`src/rtl/draw_cmd_arbiter.sv`:
```
// draw_cmd_arbiter
// Round-robin arbiter that shares one rectangle-draw engine between several
// command sources, with a per-frame command budget re-armed by frame_start.
//
// Ports:
//   clk, rst            clock, asynchronous active-high reset
//   enable              when low, no new grants are issued
//   frame_start         single-cycle pulse, re-arms the per-frame budget
//   in_valid/in_ready   per-source handshake (in_ready one-hot or zero)
//   in_x/y/w/h/color    packed per-source rectangle fields (source i at slot i)
//   out_valid/out_ready handshake towards the draw engine
//   out_x/y/w/h/color   registered command held for the engine
//   out_src             index of the source that issued the held command
//   frame_count         commands accepted since the last frame_start
//   budget_hit          high while frame_count equals MAX_PER_FRAME
module draw_cmd_arbiter #(
  parameter int NUM_REQ       = 4,
  parameter int PIX_WIDTH     = 32,
  parameter int MAX_PER_FRAME = 8
) (
  input  logic                           clk,
  input  logic                           rst,
  input  logic                           enable,
  input  logic                           frame_start,
  input  logic [NUM_REQ-1:0]             in_valid,
  output logic [NUM_REQ-1:0]             in_ready,
  input  logic [NUM_REQ*16-1:0]          in_x,
  input  logic [NUM_REQ*16-1:0]          in_y,
  input  logic [NUM_REQ*16-1:0]          in_w,
  input  logic [NUM_REQ*16-1:0]          in_h,
  input  logic [NUM_REQ*PIX_WIDTH-1:0]   in_color,
  output logic                           out_valid,
  input  logic                           out_ready,
  output logic [15:0]                    out_x,
  output logic [15:0]                    out_y,
  output logic [15:0]                    out_w,
  output logic [15:0]                    out_h,
  output logic [PIX_WIDTH-1:0]           out_color,
  output logic [$clog2(NUM_REQ)-1:0]     out_src,
  output logic [7:0]                     frame_count,
  output logic                           budget_hit
);

  localparam int SRC_W = $clog2(NUM_REQ);
  localparam logic [7:0] MAX_CNT = 8'(MAX_PER_FRAME);

  localparam logic [0:0] ST_EMPTY = 1'b0;
  localparam logic [0:0] ST_FULL  = 1'b1;

  logic [0:0]           state_q, state_d;
  logic [SRC_W-1:0]     last_grant_q, last_grant_d;
  logic [SRC_W-1:0]     out_src_q, out_src_d;
  logic [15:0]          out_x_q, out_x_d;
  logic [15:0]          out_y_q, out_y_d;
  logic [15:0]          out_w_q, out_w_d;
  logic [15:0]          out_h_q, out_h_d;
  logic [PIX_WIDTH-1:0] out_color_q, out_color_d;
  logic [7:0]           frame_count_q, frame_count_d;
  logic                 budget_hit_q, budget_hit_d;

  logic                 found;
  logic [SRC_W-1:0]     sel;
  logic [SRC_W-1:0]     cand;
  int unsigned          base;
  logic                 grant_ok;
  logic                 accept;
  logic [15:0]          x_sel, y_sel, w_sel, h_sel;
  logic [PIX_WIDTH-1:0] color_sel;

  // Round-robin scan starting just after the last granted source.
  always_comb begin
    found = 1'b0;
    sel   = '0;
    cand  = '0;
    base  = 32'(last_grant_q);
    for (int unsigned k = 0; k < NUM_REQ; k++) begin
      cand = SRC_W'((base + 1 + k) % NUM_REQ);
      if (!found && in_valid[cand]) begin
        found = 1'b1;
        sel   = cand;
      end
    end
  end

  // rst gates the grant so in_ready drops in the same cycle reset asserts.
  always_comb begin
    grant_ok = (state_q == ST_EMPTY) && enable && !rst &&
               ((frame_count_q < MAX_CNT) || frame_start);
    accept   = grant_ok && found;
    in_ready = accept ? (NUM_REQ'(1) << sel) : '0;
  end

  always_comb begin
    x_sel     = '0;
    y_sel     = '0;
    w_sel     = '0;
    h_sel     = '0;
    color_sel = '0;
    for (int unsigned i = 0; i < NUM_REQ; i++) begin
      if (SRC_W'(i) == sel) begin
        x_sel     = in_x[16*i +: 16];
        y_sel     = in_y[16*i +: 16];
        w_sel     = in_w[16*i +: 16];
        h_sel     = in_h[16*i +: 16];
        color_sel = in_color[PIX_WIDTH*i +: PIX_WIDTH];
      end
    end
  end

  always_comb begin
    state_d      = state_q;
    last_grant_d = last_grant_q;
    out_src_d    = out_src_q;
    out_x_d      = out_x_q;
    out_y_d      = out_y_q;
    out_w_d      = out_w_q;
    out_h_d      = out_h_q;
    out_color_d  = out_color_q;

    case (state_q)
      ST_EMPTY: begin
        if (accept) begin
          state_d      = ST_FULL;
          last_grant_d = sel;
          out_src_d    = sel;
          out_x_d      = x_sel;
          out_y_d      = y_sel;
          out_w_d      = w_sel;
          out_h_d      = h_sel;
          out_color_d  = color_sel;
        end
      end
      ST_FULL: begin
        if (out_ready) state_d = ST_EMPTY;
      end
      default: state_d = ST_EMPTY;
    endcase
  end

  // An accept in the frame_start cycle counts towards the new frame.
  always_comb begin
    frame_count_d = frame_count_q;
    if (frame_start) begin
      frame_count_d = accept ? 8'd1 : 8'd0;
    end else if (accept && (frame_count_q < MAX_CNT)) begin
      frame_count_d = frame_count_q + 8'd1;
    end
    budget_hit_d = (frame_count_d == MAX_CNT);
  end

  always_ff @(posedge clk or posedge rst) begin
    if (rst) begin
      state_q       <= ST_EMPTY;
      last_grant_q  <= SRC_W'(NUM_REQ - 1);
      out_src_q     <= '0;
      out_x_q       <= '0;
      out_y_q       <= '0;
      out_w_q       <= '0;
      out_h_q       <= '0;
      out_color_q   <= '0;
      frame_count_q <= '0;
      budget_hit_q  <= 1'b0;
    end else begin
      state_q       <= state_d;
      last_grant_q  <= last_grant_d;
      out_src_q     <= out_src_d;
      out_x_q       <= out_x_d;
      out_y_q       <= out_y_d;
      out_w_q       <= out_w_d;
      out_h_q       <= out_h_d;
      out_color_q   <= out_color_d;
      frame_count_q <= frame_count_d;
      budget_hit_q  <= budget_hit_d;
    end
  end

  assign out_valid   = (state_q == ST_FULL);
  assign out_x       = out_x_q;
  assign out_y       = out_y_q;
  assign out_w       = out_w_q;
  assign out_h       = out_h_q;
  assign out_color   = out_color_q;
  assign out_src     = out_src_q;
  assign frame_count = frame_count_q;
  assign budget_hit  = budget_hit_q;

endmodule

```
`config.mk`:
```
export PLATFORM = asap7
export DESIGN_NAME = draw_cmd_arbiter
export DESIGN_NICKNAME = d
export VERILOG_FILES = /design/src/rtl/draw_cmd_arbiter.sv
export SDC_FILE = /design/constraint.sdc
export NUM_CORES = 1
export LEC_CHECK = 0
export BUFFER_PORTS_ARGS = -buffer_cell BUFx2_ASAP7_75t_R
export CAP_MARGIN = 40
export CORE_MARGIN = 1.2
export CORE_UTILIZATION = 40
export CORNER = TC
export DETAILED_ROUTE_END_ITERATION = 8
export GPL_TIMING_DRIVEN = 0
export PLACE_DENSITY = 0.72
export SETUP_SLACK_MARGIN = 20.0
export SLEW_MARGIN = 0
export SYNTH_ARGS = -nofsm -noshare
export SYNTH_HDL_FRONTEND = slang
export SYNTH_SLANG_ARGS = --single-unit
```
`constraint.sdc`:
```
# times in ps, capacitances in fF
create_clock -name clk -period 1950 [get_ports clk]
set_input_delay 195 -clock clk [delete_from_list [all_inputs] [get_ports clk]]
set_output_delay 195 -clock clk [all_outputs]
set_load 10 [all_outputs]
```
# Yosys cells after proc, flatten, opt, wreduce, memory -nomap -nowiden
# Cells that the tools add are included.
word_totals:
  regBits: 110
  inputBits: 393
classes:
  reduce_logical: 15
  mux: 43
  shifts: 1
  bitwise: 1
  magnitude_cmp: 5
  n_addsub: 5
  n_eq_ne: 4
ops:
  columns: ["operator", "count"]
  rows:
  - ["16-bit 2-to-1 mux", 16]
  - ["32-bit 2-to-1 mux", 4]
  - ["8-bit 2-to-1 mux", 2]
  - ["2-bit by 3-bit less-than comparator with 1-bit output (second input constant)", 4]
  - ["1-bit 2-to-1 mux", 11]
  - ["8-bit by 1-bit adder with 8-bit output (second input constant)", 1]
  - ["1-bit binary-select mux with 2-bit select", 4]
  - ["8-bit by 4-bit == test with 1-bit output (second input constant)", 1]
  - ["1-bit logical AND", 8]
  - ["8-bit by 4-bit less-than comparator with 1-bit output (second input constant)", 1]
  - ["2-bit 2-to-1 mux", 4]
  - ["2-bit by 1-bit adder with 2-bit output (second input constant)", 2]
  - ["2-bit adder (second input constant)", 2]
  - ["2-bit == test (first input constant)", 2]
  - ["1-bit zero test", 4]
  - ["4-bit 2-to-1 mux", 1]
  - ["1-bit by 2-bit left shift with 4-bit output (first input constant)", 1]
  - ["1-bit by 2-bit == test with 1-bit output (first input constant)", 1]
  - ["2-bit zero test", 1]
  - ["1-bit one-hot mux with 2 select lines", 1]
  - ["2-bit AND reduction", 1]
  - ["1-bit logical OR", 1]
  - ["1-bit inverter", 1]

# Longest topological paths before layout
depth:
  ltp_word: 18
  mapped_depth: 8
  ltp_nobuf: 5

# Worst setup path after synthesis
# Ideal clock, no wire load.
synth_timing:
  path_type: "input to output"
  start: "input port rst"
  end: "output port in_ready[2]"
  n_path_buf: 1
  t_arrival_ps: 754.1
  stages: 5
  slack_ps: 1000.9
  path_cell_list: "INVx1 AND4x2 OA21x2 BUFx2 AND3x1"
synth_between:
  elab_chain_cells: 5
synth_lines:
  columns: ["element", "line_no", "rtl"]
  rows:
  - ["from (decl)", "22", "input logic rst,"]
  - ["1-bit zero test (no line)", null, null]
  - ["1-bit logical AND (2 in series)", "87", "grant_ok = (state_q == ST_EMPTY) && enable && !rst &&"]
  - ["1-bit logical AND", "89", "accept = grant_ok && found;"]
  - ["4-bit 2-to-1 mux", "90", "in_ready = accept ? (NUM_REQ'(1) << sel) : '0;"]
  - ["to (decl)", "26", "output logic [NUM_REQ-1:0] in_ready,"]
# No other way between the ends.

# Worst setup path after layout
# Same ends and word-level chain as after synthesis.

==> results_dict.tcl <==
set metrics [dict create \
    power.density_nw_per_um2 2640 \
    netlist_area_um2 122 \
    grt_pass1_wl_um 6590 \
    seq_area_um2 41.7 \
    synth_cells 878 \
    crit_path_frequent_cell "BUFx2" \
    cp-startpoint "rst" \
    hold_buffers 0 \
    ys_seq_elements 110 \
    period_share 0.344 \
    root_buffer "BUFx4" \
    path_buf_inv 5 \
    tritoncts "built" \
    nets 1896 \
    timing.hold.ws_ps 55.8 \
    grt_pass1_vias 11453 \
    path_clk_slew_ps 32 \
    final_area_um2 170 \
    gp_congestion 0.604 \
    final_common_cell "BUFx2" \
    setup_viol 0 \
    finClkSkew_ps 5.66 \
    slowest_stage "AND4x2" \
    die_w_um 19.9 \
    drv_cap 0 \
    drv_slew 0 \
    track_usage 0.138 \
    max_freq_mhz 1490 \
    post-route-min-period_ps 671 \
    crit_chain "BUFx2, INVx3, BUFx24, AND4x2, OA21x2, BUFx2, AND3x1, BUFx2" \
    yosysWarnings 1 \
    drt_wl_total_um 4650 \
    cts.repair.resized 0 \
    drc_errors 0 \
    cp_max_fo 39 \
    n_fill_cell 1641 \
    placed_area_um2 168 \
    finalNonFillerCells 1636 \
    cp-end-kind "output pin" \
    hp-class "reg2reg" \
    synth_cell_types 27 \
    final_cell_mix "573 x BUFx2, 216 x AND3x1, 115 x INVx1, 110 x DFFASRHQNx1, 110 x TIEHIx1" \
    coreArea_um2 300 \
    die-area_um2 394 \
    die-height_um 19.9 \
    pin_count 505 \
    firstDrtPassIters 7 \
    syn_area_per_cell_um2 0.139 \
    tns_ps 0 \
    dpl.cell_count 1620 \
    n_antenna_cell 0 \
    cp.required_ps 1755 \
    dp_hpwl_um 3760 \
    grt_max_degree 40 \
    cts.sinks 110 \
    hold_viol_final 0 \
    timing.rr.start "last_grant_q[0]" \
    core.rowCount 64 \
    outcome "finished clean" \
    post_drt_via_cell_ratio 7.40 \
    yosysSeqAreaShare 0.342 \
    pre_cts_slack_ps 1291 \
    critPathTopFamily "buffers and inverters" \
    multiInputGateArea_um2 68.1 \
    slew_headroom 0.692 \
    floorplan.initialDensity 0.406 \
    cts_buffer_depth 2 \
    cts_setup_buffers 0 \
    cp-start-kind "primary input" \
    min-delay-start "out_src[0]" \
    insertion_delay_ps 71 \
    wire_per_inst_um 2.84 \
    path_class "in2out" \
    num_vias 12110 \
    slowest_delay_ps 51 \
    drive_above_1_share 0.481 \
    overflow 0 \
    rsz0062_at_grt "no" \
    worst_slack_ps 1279 \
    numPortBuffers 502 \
    worst_slew_pin_slew_ps 98.7 \
    cts-htree-levels 3 \
    cts_made_buffers 9 \
    cp.arrival_ps 476 \
    areaGrowthSynthToFinish_pct 39.5 \
    p_leak_uw 0.116 \
    ant_nets 0 \
    peakVddDrop_mv 0.569 \
    drtIter0Drc 348 \
]
final timing paths:
| check | endpoint | slack [ps] | depth (start not counted) |
|---|---|---|---|
| worst max register to register | out_color[15] | 1603 | 8 |
| worst min-delay path | out_src[0] | 56 | 1 |
| worst min register to register | out_src[0] | 56 | 1 |
| worst max-delay path | in_ready[2] | 1279 | 8 |
| min in group asynchronous | out_h[15] | 127 | 2 |
| max in group asynchronous | last_grant_q[0] | 1718 | 3 |
final cells by class:
cell class / instances / area share
plain buffers: 90 / 0.0411
clock buffers: 13 / 0.0102
clock inverters: 3 / 0.00146
inverters: 116 / 0.0300
multi-input cells: 561 / 0.400
flip-flops and latches: 110 / 0.245
well taps: 128 / 0.0219
tie cells: 110 / 0.0283
repair buffers: 505 / 0.221
sequential cells by signal, indices dropped and copies added (netlist names):
signal,cells
out_w,16
out_color,32
out_y,16
out_src,2
out_valid,1
out_x,16
last_grant_q,2
budget_hit,1
out_h,16
frame_count,8
per-layer routing:
metal  GRT usage  routed length (um)  share of wire
M4        0.0703                 754           0.16
M5        0.0828                 511           0.11
M6             0                   0              0
M2         0.285                1450           0.31
M3         0.246                1940           0.42
M7             0                   0              0
cells in the mapped netlist:
library cell  instances  area share
AND4x1                1     0.00084
TIEHIx1               1     0.00036
BUFx4f                1     0.00096
AOI211x1              1      0.0014
NOR2x1                8      0.0057
OR4x1                 1     0.00084
BUFx3                16       0.011
AND5x1                3      0.0029
BUFx6f                2      0.0024
AND3x1              216        0.16
AOI21x1               4      0.0038
XNOR2x2               1      0.0013
AND2x4                1      0.0012
AO221x1              97        0.12
OAI21x1               7      0.0067
NAND2x1             101       0.072
OA211x2               1     0.00096
OA21x2                4      0.0033
OA31x2               96        0.17
AO21x1                7      0.0050
BUFx2                71       0.042
INVx1               116       0.042
AND4x2                1     0.00096
DFFASRHQNx1         110        0.34
OR3x1                 2      0.0014
AND2x2                6      0.0043
OR2x2                 3      0.0022
kinds of logic (layout without fill, tap and decap cells):
kind of cell | Yosys count | after routing | share of synthesized area
xor+xnor | 1 | 1 | 0.00132
buf+inv | 206 | 727 | 0.0989
compound gates | 217 | 217 | 0.310
simple gates | 343 | 343 | 0.248
flops | 110 | 110 | 0.342
other cells | 1 | 110 | 0.000359
power breakdown:
part           internal, uW  leakage [uW]  total [uW]  switching (uW)
clock network          17.7       0.00258        41.5            23.8
logic                   105        0.0928         292             187
registers              98.2        0.0202         116            18.1
total                   221         0.116         450             229
per-stage QoR:
| step | utilization | power (uW) |
|---|---|---|
| after detailed placement | 0.559 | 410 |
| after CTS | 0.566 | 450 |
| final | 0.566 | 450 |
| after global routing | 0.566 | 463 |
| after floorplan | - | 342 |
| after global placement | 0.556 | 408 |
Power figures use the tool's default switching activity.
